===== src/rtl/lex_pkg.sv =====
// Shared encodings for the streaming token lexer: token types, FSM states and
// the ASCII bounds used by the character classifier.
package lex_pkg;

    localparam int unsigned TYPE_W  = 2;
    localparam int unsigned STATE_W = 3;

    typedef enum logic [TYPE_W-1:0] {
        TOK_ERR   = 2'd0,
        TOK_IDENT = 2'd1,
        TOK_DEC   = 2'd2,
        TOK_HEX   = 2'd3
    } tok_type_e;

    typedef enum logic [STATE_W-1:0] {
        ST_IDLE  = 3'd0,
        ST_IDENT = 3'd1,
        ST_ZERO  = 3'd2,
        ST_DEC   = 3'd3,
        ST_HEXP  = 3'd4,
        ST_HEX   = 3'd5,
        ST_BAD   = 3'd6
    } state_e;

    localparam logic [7:0] ASC_0    = 8'd48;
    localparam logic [7:0] ASC_9    = 8'd57;
    localparam logic [7:0] ASC_UC_A = 8'd65;
    localparam logic [7:0] ASC_UC_F = 8'd70;
    localparam logic [7:0] ASC_UC_X = 8'd88;
    localparam logic [7:0] ASC_UC_Z = 8'd90;
    localparam logic [7:0] ASC_US   = 8'd95;
    localparam logic [7:0] ASC_LC_A = 8'd97;
    localparam logic [7:0] ASC_LC_F = 8'd102;
    localparam logic [7:0] ASC_LC_X = 8'd120;
    localparam logic [7:0] ASC_LC_Z = 8'd122;

endpackage


===== src/rtl/lex_token_fsm_if.sv =====
// Char-in / token-out bundle between the char source, the lexer and the token
// consumer; master drives characters, slave is the lexer.
interface lex_token_fsm_if
    import lex_pkg::*;
#(
    parameter int unsigned LEN_W = 5,
    parameter int unsigned CNT_W = 8
) ();

    logic             in_valid;
    logic [7:0]       char;
    logic             tok_valid;
    tok_type_e        tok_type;
    logic [LEN_W-1:0] tok_len;
    logic             id_ends_digit;
    logic [CNT_W-1:0] tok_count;

    modport master (
        output in_valid, char,
        input  tok_valid, tok_type, tok_len, id_ends_digit, tok_count
    );

    modport slave (
        input  in_valid, char,
        output tok_valid, tok_type, tok_len, id_ends_digit, tok_count
    );

endinterface


===== src/rtl/lex_char_class.sv =====
// Combinational ASCII classifier; anything neither digit nor alpha is a
// delimiter.
module lex_char_class
    import lex_pkg::*;
#(
    parameter bit ALLOW_UNDERSCORE = 1'b1
) (
    input  logic [7:0] char,
    output logic       is_digit,
    output logic       is_alpha,
    output logic       is_hexd,
    output logic       is_x,
    output logic       is_other
);

    logic is_upper;
    logic is_lower;
    logic is_under;

    assign is_upper = (char >= ASC_UC_A) && (char <= ASC_UC_Z);
    assign is_lower = (char >= ASC_LC_A) && (char <= ASC_LC_Z);
    assign is_under = ALLOW_UNDERSCORE && (char == ASC_US);

    assign is_digit = (char >= ASC_0) && (char <= ASC_9);
    assign is_alpha = is_upper || is_lower || is_under;
    assign is_hexd  = is_digit
                   || ((char >= ASC_UC_A) && (char <= ASC_UC_F))
                   || ((char >= ASC_LC_A) && (char <= ASC_LC_F));
    assign is_x     = (char == ASC_UC_X) || (char == ASC_LC_X);
    assign is_other = !(is_digit || is_alpha);

endmodule


===== src/rtl/lex_token_fsm.sv =====
// Streaming lexer: classifies identifiers, decimal and 0x-hex literals and
// pulses one registered token report per delimiter.
module lex_token_fsm
    import lex_pkg::*;
#(
    parameter int unsigned MAX_LEN          = 16,
    parameter int unsigned LEN_W            = 5,
    parameter int unsigned CNT_W            = 8,
    parameter bit          ALLOW_UNDERSCORE = 1'b1
) (
    input  logic            clk,
    input  logic            reset,
    lex_token_fsm_if.slave  bus
);

    state_e           state_q;
    state_e           state_d;
    logic [LEN_W-1:0] len_q;
    logic [LEN_W-1:0] len_d;

    logic             tok_valid_q;
    tok_type_e        tok_type_q;
    logic [LEN_W-1:0] tok_len_q;
    logic             id_q;
    logic             id_d;
    logic [CNT_W-1:0] tok_count_q;

    logic             emit_c;
    tok_type_e        emit_type_c;

    logic is_digit;
    logic is_alpha;
    logic is_hexd;
    logic is_x;
    logic is_other;

    lex_char_class #(
        .ALLOW_UNDERSCORE (ALLOW_UNDERSCORE)
    ) u_class (
        .char     (bus.char),
        .is_digit (is_digit),
        .is_alpha (is_alpha),
        .is_hexd  (is_hexd),
        .is_x     (is_x),
        .is_other (is_other)
    );

    // State, length and report registers; reset drops any token in progress.
    always_ff @(posedge clk) begin
        if (reset) begin
            state_q     <= ST_IDLE;
            len_q       <= '0;
            tok_valid_q <= 1'b0;
            tok_type_q  <= TOK_ERR;
            tok_len_q   <= '0;
            id_q        <= 1'b0;
            tok_count_q <= '0;
        end else begin
            state_q     <= state_d;
            len_q       <= len_d;
            tok_valid_q <= emit_c;
            id_q        <= id_d;
            if (emit_c) begin
                tok_type_q <= emit_type_c;
                tok_len_q  <= len_q;
                if (emit_type_c != TOK_ERR) begin
                    tok_count_q <= tok_count_q + CNT_W'(1);
                end
            end
        end
    end

    // Next state and length; an over-long token parks in BAD with len saturated.
    always_comb begin
        state_d = state_q;
        len_d   = len_q;
        if (bus.in_valid) begin
            if (is_other) begin
                state_d = ST_IDLE;
                len_d   = '0;
            end else if (state_q == ST_IDLE) begin
                len_d = LEN_W'(1);
                if (is_alpha) begin
                    state_d = ST_IDENT;
                end else if (bus.char == ASC_0) begin
                    state_d = ST_ZERO;
                end else begin
                    state_d = ST_DEC;
                end
            end else if (len_q >= LEN_W'(MAX_LEN)) begin
                state_d = ST_BAD;
            end else begin
                len_d = len_q + LEN_W'(1);
                unique case (state_q)
                    ST_IDENT: state_d = ST_IDENT;
                    ST_ZERO:  state_d = is_x ? ST_HEXP : (is_digit ? ST_DEC : ST_BAD);
                    ST_DEC:   state_d = is_digit ? ST_DEC : ST_BAD;
                    ST_HEXP,
                    ST_HEX:   state_d = is_hexd ? ST_HEX : ST_BAD;
                    default:  state_d = ST_BAD;
                endcase
            end
        end
    end

    // Emission decode and the identifier-ends-in-digit flag.
    always_comb begin
        emit_c      = 1'b0;
        emit_type_c = TOK_ERR;
        id_d        = id_q;
        if (bus.in_valid) begin
            emit_c = is_other && (state_q != ST_IDLE);
            id_d   = (state_d == ST_IDENT) && is_digit;
            unique case (state_q)
                ST_IDENT:       emit_type_c = TOK_IDENT;
                ST_ZERO, ST_DEC: emit_type_c = TOK_DEC;
                ST_HEX:         emit_type_c = TOK_HEX;
                default:        emit_type_c = TOK_ERR;
            endcase
        end
    end

    assign bus.tok_valid     = tok_valid_q;
    assign bus.tok_type      = tok_type_q;
    assign bus.tok_len       = tok_len_q;
    assign bus.id_ends_digit = id_q;
    assign bus.tok_count     = tok_count_q;

endmodule


===== src/flat_wrapper.sv =====
// flat-port wrapper written by rule: the top's interface ports become plain ports
module lex_token_fsm_flat import lex_pkg::*;
#(
    parameter int unsigned MAX_LEN          = 16,
    parameter int unsigned LEN_W            = 5,
    parameter int unsigned CNT_W            = 8,
    parameter bit          ALLOW_UNDERSCORE = 1'b1
)
  (clk, reset, bus_in_valid, bus_char, bus_tok_valid, bus_tok_type, bus_tok_len, bus_id_ends_digit, bus_tok_count);
  lex_token_fsm_if #(.LEN_W(LEN_W), .CNT_W(CNT_W)) bus_i ();
  input  logic clk;
  input  logic reset;
  input wire logic [$bits(bus_i.in_valid)-1:0] bus_in_valid;
  input wire logic [$bits(bus_i.char)-1:0] bus_char;
  output wire logic [$bits(bus_i.tok_valid)-1:0] bus_tok_valid;
  output wire logic [$bits(bus_i.tok_type)-1:0] bus_tok_type;
  output wire logic [$bits(bus_i.tok_len)-1:0] bus_tok_len;
  output wire logic [$bits(bus_i.id_ends_digit)-1:0] bus_id_ends_digit;
  output wire logic [$bits(bus_i.tok_count)-1:0] bus_tok_count;
  assign bus_i.in_valid = bus_in_valid;
  assign bus_i.char = bus_char;
  assign bus_tok_valid = bus_i.tok_valid;
  assign bus_tok_type = bus_i.tok_type;
  assign bus_tok_len = bus_i.tok_len;
  assign bus_id_ends_digit = bus_i.id_ends_digit;
  assign bus_tok_count = bus_i.tok_count;
  lex_token_fsm #(.MAX_LEN(MAX_LEN), .LEN_W(LEN_W), .CNT_W(CNT_W), .ALLOW_UNDERSCORE(ALLOW_UNDERSCORE)) u_core (.clk(clk), .reset(reset), .bus(bus_i));
endmodule

===== config.mk =====
export PLATFORM = asap7
export DESIGN_NAME = lex_token_fsm_flat
export DESIGN_NICKNAME = d
export VERILOG_FILES = /design/src/rtl/lex_pkg.sv /design/src/rtl/lex_token_fsm_if.sv /design/src/rtl/lex_char_class.sv /design/src/rtl/lex_token_fsm.sv /design/src/flat_wrapper.sv
export SDC_FILE = /design/constraint.sdc
export NUM_CORES = 1
export LEC_CHECK = 0
export BUFFER_PORTS_ARGS = -buffer_cell BUFx2_ASAP7_75t_R
export CORE_MARGIN = 1
export CORE_UTILIZATION = 30
export CORNER = WC
export CTS_CLUSTER_SIZE = 40
export DETAILED_ROUTE_END_ITERATION = 12
export GPL_TIMING_DRIVEN = 0
export PLACE_DENSITY_LB_ADDON = 0.12
export SYNTH_ARGS = -nofsm -noshare
export SYNTH_HDL_FRONTEND = slang
export SYNTH_SLANG_ARGS = --single-unit

===== constraint.sdc =====
# times in ps, capacitances in fF
create_clock -name clk -period 1180 [get_ports clk]
set_clock_uncertainty 10 [all_clocks]
set_input_delay 118 -clock clk [delete_from_list [all_inputs] [get_ports clk]]
set_output_delay 118 -clock clk [all_outputs]
set_load 10 [all_outputs]

# Word-level counts from Yosys, hierarchy flattened
# Index checks and enable logic that the tools add are counted.
# totals
regBits	25
word_cells	66
# classes
add_sub_neg	2
order_cmp	9
n_eq_ne	11
n_mux	16
reduce_logical	21
# op_table
op	count
<= comparator 8 x 7 -> 1 bit, second input constant	4
equality test 8 x 7 -> 1 bit, second input constant	3
two-way mux 3 bit	7
>= comparator 8 x 7 -> 1 bit, second input constant	2
two-way mux 5 bit	3
case mux 3 bit (4 select lines)	1
adder 8 x 1 -> 8 bit, second input constant	1
equality test 8 x 6 -> 1 bit, second input constant	1
>= comparator 8 x 6 -> 1 bit, second input constant	1
<= comparator 8 x 6 -> 1 bit, second input constant	1
logical AND 1 bit	7
equality test 3 x 1 -> 1 bit, second input constant	2
equality test 3 x 2 -> 1 bit, second input constant	2
equality test 3 bit, second input constant	2
logical OR 1 bit	6
case mux 2 bit (3 select lines)	1
adder 5 x 1 -> 5 bit, second input constant	1
>= comparator 5 bit, second input constant	1
two-way mux 2 bit	2
AND reduction 2 bit	2
OR reduction 2 bit	2
logical NOT 3 bit	1
inequality test 3 x 2 -> 1 bit, second input constant	1
nonzero test 3 bit	1
other kinds (3)	4

# Longest topological paths before layout
# Gate-level depths: netlist of run 1.
# depth
word_depth	12
ltp_mapped	10
depth_no_buf	6

# Hierarchy
# Synthesis of run 1 repeated with hierarchy kept, for this count alone.
# unflattened
hier_cells	196
hier_area_um2	22.905
# modules_own_cells
mod	instances	cells_each	area_per_inst_um2	seq_area_each_um2
lex_token_fsm	1	156	19.041	7.290
lex_char_class	1	40	3.864	0.000

# Worst setup path after synthesis of run 1
# Ideal clock, no wire load.
# synth_path
path_type	input -> register
startpoint	input bus_char[4]
endpoint	register u_core.tok_count_q[3], in the netlist u_core.bus.tok_count[3]
setup_ps	29.2
arrival_ps	460.5
required_time_ps	1140.8
slack_ps	680.3
stages	8
path_cell_list	BUFx6f OR4x1 OA21x2 OA211x2 BUFx6f OR5x1 OAI21x1 AND3x2
# synth_between
elab_chain_len	9
word_cells_on_any_way	17
classes_between	order compare (6); eq/ne (1); mux (1); reduce/logical (9)
# synth_lines
item	line_no	rtl
from (decl)	flat_wrapper.sv:14	input wire logic [$bits(bus_i.char)-1:0] bus_char;
>= comparator 8 x 7 -> 1 bit (tied with other cells)	lex_char_class.sv:20	assign is_upper = (char >= ASC_UC_A) && (char <= ASC_UC_Z);
logical AND 1 bit (on tied branches)	lex_char_class.sv:20, lex_char_class.sv:21	
logical OR 1 bit (2 in a row)	lex_char_class.sv:25	assign is_alpha = is_upper || is_lower || is_under;
logical OR 1 bit *	lex_char_class.sv:30	assign is_other = !(is_digit || is_alpha);
logical NOT 1 bit *	lex_char_class.sv:30	
logical AND 1 bit *	lex_token_fsm.sv:112	emit_c = is_other && (state_q != ST_IDLE);
two-way mux 1 bit *	lex_token_fsm.sv:111	if (bus.in_valid) begin
AND reduction 2 bit (no source line) *	n/a	
to (signal assigned)	lex_token_fsm.sv:67	tok_count_q <= tok_count_q + CNT_W'(1);
to (decl)	lex_token_fsm.sv:26	logic [CNT_W-1:0] tok_count_q;
# Every way passes the cells marked *; elsewhere a longest branch is shown, timed or not.
# A chain may end at the register's enable or synchronous reset.

# Worst setup path after layout of run 1
# layout_path
startpoint	register u_core.state_q[2]
endpoint	register u_core.tok_count_q[3], in the netlist u_core.bus.tok_count[3]
# layout_between
elab_chain_len	6
word_cells_on_any_way	12
classes_between	eq/ne (4); mux (3); reduce/logical (5)
# layout_lines
item	line_no	rtl
from (decl)	lex_token_fsm.sv:16	state_e state_q;
from (signal assigned)	lex_token_fsm.sv:59	state_q <= state_d;
equality test 3 x 2 -> 1 bit	lex_token_fsm.sv:114	unique case (state_q)
OR reduction 2 bit	lex_token_fsm.sv:114	
case mux 2 bit (3 select lines)	lex_token_fsm.sv:114	
two-way mux 2 bit	lex_token_fsm.sv:111	
nonzero test 2 bit	lex_token_fsm.sv:66	if (emit_type_c != TOK_ERR) begin
AND reduction 2 bit (no source line) *	n/a	
# Marks and branches as above.

==> results.json, run 1 <==
{
  "die_h_um": 10.6,
  "nets": 228,
  "powerDensity_nw_per_um2": 1440,
  "ant_nets": 0,
  "track_usage": 0.0472,
  "cts_tree": "built",
  "tightest_slew_ps": 99.6,
  "design.core.area_um2": 71.4,
  "critPathKind": "flop to flop",
  "clk_path_buf_depth": 2,
  "cp-start-kind": "flop",
  "fmaxAchievable_mhz": 2070,
  "cts.clk_slew.worst_paths_ps": 67,
  "period_share": 0.408,
  "wl_per_cell_um": 1.51,
  "syn_area_um2": 22.1,
  "grt_use_m3": 0.0936,
  "diodes": 0,
  "worstPathArrival_ps": 527,
  "postCtsSetupBuffers": 0,
  "rrSetupSlack_ps": 698,
  "netlist.area_leader.share": 0.330,
  "chipWidth_um": 10.6,
  "drtPass1Iterations": 2,
  "post-place-ws_ps": 635,
  "fill_cells": 379,
  "yosysTopAreaCell": "DFFHQNx1",
  "slew_viol_final": 0,
  "worstSkewPairLatency_ps": 75,
  "synthTopCellsByArea": "DFFHQNx1 (33%), NAND2x1 (6.3%), OA211x2 (6.3%), INVx1 (5.9%), OR3x1 (5.1%)",
  "fin_setup_tns_ps": 0,
  "h-tree-depth": 1,
  "numPortBuffers": 25,
  "start_util": 0.310,
  "setup_violations": 0,
  "synth-seq-area-share": 0.330,
  "overflow": 0,
  "gp_congestion": 0.525,
  "cp-end-kind": "flop",
  "dpl.hpwl_um": 322,
  "busiest_layer": "M2",
  "rsz0062_at_grt": "false",
  "grt_max_degree": 14,
  "syn_inst": 187,
  "grt_pass1_vias": 1501,
  "drc": 0,
  "die_area_um2": 112,
  "hold_viol_final": 0,
  "ctsHoldBuffers": 0,
  "cts_sinks": 25,
  "irDropWorstVdd_uv": 380,
  "crit_end": "u_core.bus.tok_count[3]$_SDFFE_PP0P_",
  "timing.slew.headroom": 0.689,
  "vias_per_cell": 5.89,
  "final_common_cell": "BUFx2",
  "grt_util_m4": 0.0145,
  "cts_resized": 0,
  "rr_endpoint": "u_core.bus.tok_count[3]$_SDFFE_PP0P_",
  "cts-root-buf": "BUFx2",
  "leakage_nw": 353,
  "run_status": "completed",
  "drt_iter0_drc": 35,
  "worstPathRequired_ps": 1225,
  "p_total_uw": 37.6,
  "worstRegToRegCells": 7,
  "synth.distinct_cells": 29,
  "max_cap_violations": 0,
  "io_pins": 28,
  "r2r_start": "u_core.state_q[2]$_SDFF_PP0_",
  "timing.hold.ws_ps": 54.1,
  "use_m2": 0.101,
  "cts_made_buffers": 3,
  "grt_pass1_wl_um": 681,
  "routed-via-count": 1637,
  "startpoint": "u_core.state_q[2]$_SDFF_PP0_",
  "layout_min_cycle_time_ps": 482,
  "drive_above_1_share": 0.384,
  "yosys_warnings": 1,
  "worst_slack_ps": 698,
  "drt_wl_total_um": 421,
  "area_delta_synth_final_pct": 17.7,
  "postSynthAreaPerCell_um2": 0.118,
  "num_rows": 31,
  "ys_ff_latch": 25,
  "crit_fanout": 10,
  "final_cell_mix": "BUFx2 (39), INVx1 (30), DFFHQNx1 (25)",
  "syn_nets": 198,
  "hold_path.class": "input pin to flop"
}
==> flip-flops by register name, summed over array words and instances (netlist names) <==
register                  count
u_core.bus.tok_count          8
u_core.bus.tok_len            5
u_core.len_q                  5
u_core.state_q                3
u_core.bus.tok_type           2
u_core.bus.id_ends_digit      1
u_core.bus.tok_valid          1
==> cell usage after synthesis (all sizes together) <==
library cell,n
INV,30
DFFHQN,25
BUF,17
NAND2,16
OR3,13
AND3,12
OA211,12
OA21,8
AO21,7
OAI21,7
AND2,6
NOR2,6
OR2,5
OR4,5
AND4,4
OR5,4
AOI21,3
AND5,2
AOI211,2
XNOR2,2
NAND3,1
==> final cells by class <==
class / instances / area, um2 / area share
well taps: 62 / 1.81 / 0.0694
repair buffers: 25 / 1.82 / 0.0700
clock buffers: 4 / 0.292 / 0.0112
inverters: 30 / 1.31 / 0.0504
flip-flops and latches: 25 / 7.29 / 0.280
multi-input cells: 115 / 11.9 / 0.455
plain buffers: 17 / 1.66 / 0.0638
==> through the flow <==
step,std cells,utilization,cell area (um2)
after detailed placement,274,0.361,25.7
final,278,0.365,26.0
after CTS,278,0.365,26.0
after global placement,274,0.361,25.7
after global routing,278,0.365,26.0
after floorplan,187,-,22.1
==> worst min path at each step <==
stage / cells after the start / start / endpoint
3_3_place_gp: 1 / u_core.bus.tok_type[1]$_SDFFE_PP0P_ / u_core.bus.tok_type[1]$_SDFFE_PP0P_
5_1_grt: 2 / reset / u_core.state_q[1]$_SDFF_PP0_
3_5_place_dp: 1 / u_core.bus.tok_type[1]$_SDFFE_PP0P_ / u_core.bus.tok_type[1]$_SDFFE_PP0P_
6_report: 2 / reset / u_core.state_q[1]$_SDFF_PP0_
2_1_floorplan: 1 / u_core.bus.tok_type[1]$_SDFFE_PP0P_ / u_core.bus.tok_type[1]$_SDFFE_PP0P_
4_1_cts: 2 / reset / u_core.state_q[1]$_SDFF_PP0_
==> layer usage <==
layer,routed length [um],part of all wire
M2,176,0.42
M3,204,0.48
M4,24,0.057
M5,17,0.040
M6,0,0
M7,0,0
==> critical path, stage by stage, from the launching register on <==
cell and delay (ps):
DFFHQNx1 87, BUFx2 52, AND3x1 48, OR3x1 57, BUFx3 43, OR5x1 94, OAI21x1 24, AND3x2 43
==> power breakdown <==
group          internal [mW]  switching (mW)
clock network        0.00270         0.00593
registers             0.0203        0.000283
logic                0.00336         0.00458
total                 0.0264          0.0108
==> logic make-up after synthesis <==
family                 after synthesis  synth area share
AO/OA/AOI/OAI                       39             0.196
XOR/XNOR                             2            0.0158
buffers and inverters               47             0.134
flip-flops                          25             0.330
AND/OR/NAND/NOR                     74             0.324
Note: power is estimated with default switching activity, not from simulation.
==> run 2: changes to the inputs <==
- clock period: 1180 -> 482 ps (I/O delays scaled with it)
==> results.json, run 2 (synthesis results as in run 1) <==
{
  "run_status": "completed",
  "routed-via-count": 1646,
  "final_common_cell": "BUFx2",
  "chipWidth_um": 10.6,
  "vias_per_cell": 5.84,
  "dpl.hpwl_um": 322,
  "cts_sinks": 25,
  "grt_pass1_vias": 1507,
  "cp-end-kind": "flop",
  "cts_made_buffers": 3,
  "worstPathRequired_ps": 526,
  "hold_viol_final": 0,
  "leakage_nw": 359,
  "fin_setup_tns_ps": 0,
  "timing.slew.headroom": 0.705,
  "worstSkewPairLatency_ps": 74,
  "wl_per_cell_um": 1.49,
  "fmaxAchievable_mhz": 2140,
  "track_usage": 0.0472,
  "h-tree-depth": 1,
  "irDropWorstVdd_uv": 924,
  "post_dp_cell_area_um2": 25.7,
  "netSwitchingFraction": 0.287,
  "slowest_stage": "OR5x1",
  "drt_iter0_drc": 37,
  "gp_congestion": 0.525,
  "crit_fanout": 10,
  "design_area_um2": 26.4,
  "p_int_uw": 65.0,
  "num_rows": 31,
  "drive_above_1_share": 0.400,
  "slew_viol_final": 0,
  "design.core.area_um2": 71.4,
  "cp-start-kind": "flop",
  "max_cap_violations": 0,
  "clk_path_buf_depth": 2,
  "grt_max_degree": 14,
  "drc": 0,
  "die_area_um2": 112,
  "drt_wl_total_um": 420,
  "period_share": 0.969,
  "hold_path.class": "input pin to flop",
  "diodes": 0,
  "rsz0062_at_grt": "false",
  "max_stage_delay_ps": 94,
  "ant_nets": 0,
  "overflow": 0,
  "largest_reg_flops": 8,
  "die_h_um": 10.6,
  "tightest_slew_ps": 94.4,
  "io_pins": 28,
  "crit_buf_inv": 2,
  "cts.clk_slew.worst_paths_ps": 67,
  "crit_family": "simple AND/OR/NAND/NOR gates",
  "grt_pass1_wl_um": 682,
  "cts_tree": "built",
  "dp.cells": 274,
  "drtPass1Iterations": 2,
  "setup_violations": 0,
  "layout_min_cycle_time_ps": 467,
  "powerDensity_nw_per_um2": 3480,
  "power_frac_clock": 0.229,
  "worstPathCellList": "BUFx3, AND3x2, OR3x1, BUFx3, OR5x1, OAI21x1, AND3x2",
  "nets": 232,
  "final_cell_mix": "BUFx2 (42), INVx1 (30), DFFHQNx1 (25)",
  "rrSetupSlack_ps": 15,
  "critPathKind": "flop to flop",
  "p_comb_frac": 0.220,
  "area_delta_synth_final_pct": 19.2,
  "worstPathArrival_ps": 511,
  "p_seq_frac": 0.551,
  "numPortBuffers": 25,
  "instances_no_fill": 282,
  "cts-root-buf": "BUFx2",
  "start_util": 0.310,
  "p_switching_uw": 26.4
}
## run 2: cell count changes in the layout (fill, tap and decap cells not counted), sizes merged
| cell | before | now |
|---|---|---|
| BUF | 46 | 50 |
## run 2: power by group through the flow
stage	sequential, mW	combinational, mW	clock [mW]
final	0.0505	0.0202	0.0210
after detailed placement	0.0526	0.0199	0
after CTS	0.0506	0.0200	0.0220
after floorplan	0.0525	0.0158	0
after global placement	0.0527	0.0199	0
after global routing	0.0507	0.0211	0.0233
## run 2: what timing repair did
item                       in CTS  in global routing
setup endpoints to repair       1                  3
setup buffers                   0                  3
hold endpoints to repair        4                  0
hold buffers                    1                  0
gates resized for setup         0                  2
pin swaps                       1                  1
## run 2: cell type report
type / count / area (um2)
Fill cell: 385 / 45.1
Multi-Input combinational cell: 115 / 11.9
Sequential cell: 25 / 7.29
Timing Repair Buffer: 29 / 2.11
Tap cell: 62 / 1.81
Buffer: 17 / 1.68
Inverter: 30 / 1.31
Clock buffer: 4 / 0.292
## run 2: layer usage
| layer | track usage | wire, um | share of wire |
|---|---|---|---|
| M7 | 0 | 0 | 0 |
| M6 | 0 | 0 | 0 |
| M5 | 0.0204 | 17 | 0.040 |
| M4 | 0.0145 | 26 | 0.062 |
| M3 | 0.0936 | 203 | 0.48 |
| M2 | 0.101 | 172 | 0.41 |
## run 2: tightest hold or removal path, stage by stage
cell and delay, ps:
BUFx2 19, BUFx2 39, AOI21x1 18
## run 2: final timing paths
path / start / to / cells after the start
min: reset / u_core.state_q[1]$_SDFF_PP0_ / 3
max: u_core.state_q[2]$_SDFF_PP0_ / u_core.bus.tok_count[3]$_SDFFE_PP0P_ / 7
max reg2reg: u_core.state_q[2]$_SDFF_PP0_ / u_core.bus.tok_count[3]$_SDFFE_PP0P_ / 7
min reg2reg: u_core.bus.tok_type[1]$_SDFFE_PP0P_ / u_core.bus.tok_type[1]$_SDFFE_PP0P_ / 1
## run 2: stage by stage
stage          hold slack [ps]  utilization  worst slack [ps]  power, mW
2_1_floorplan             70.2            -              38.6     0.0683
3_3_place_gp              76.6        0.361              2.78     0.0726
3_5_place_dp              77.6        0.361              6.44     0.0725
4_1_cts                   4.37        0.366             0.981     0.0927
5_1_grt                   1.08        0.369              2.53     0.0951
6_report                  6.96        0.369              15.1     0.0917
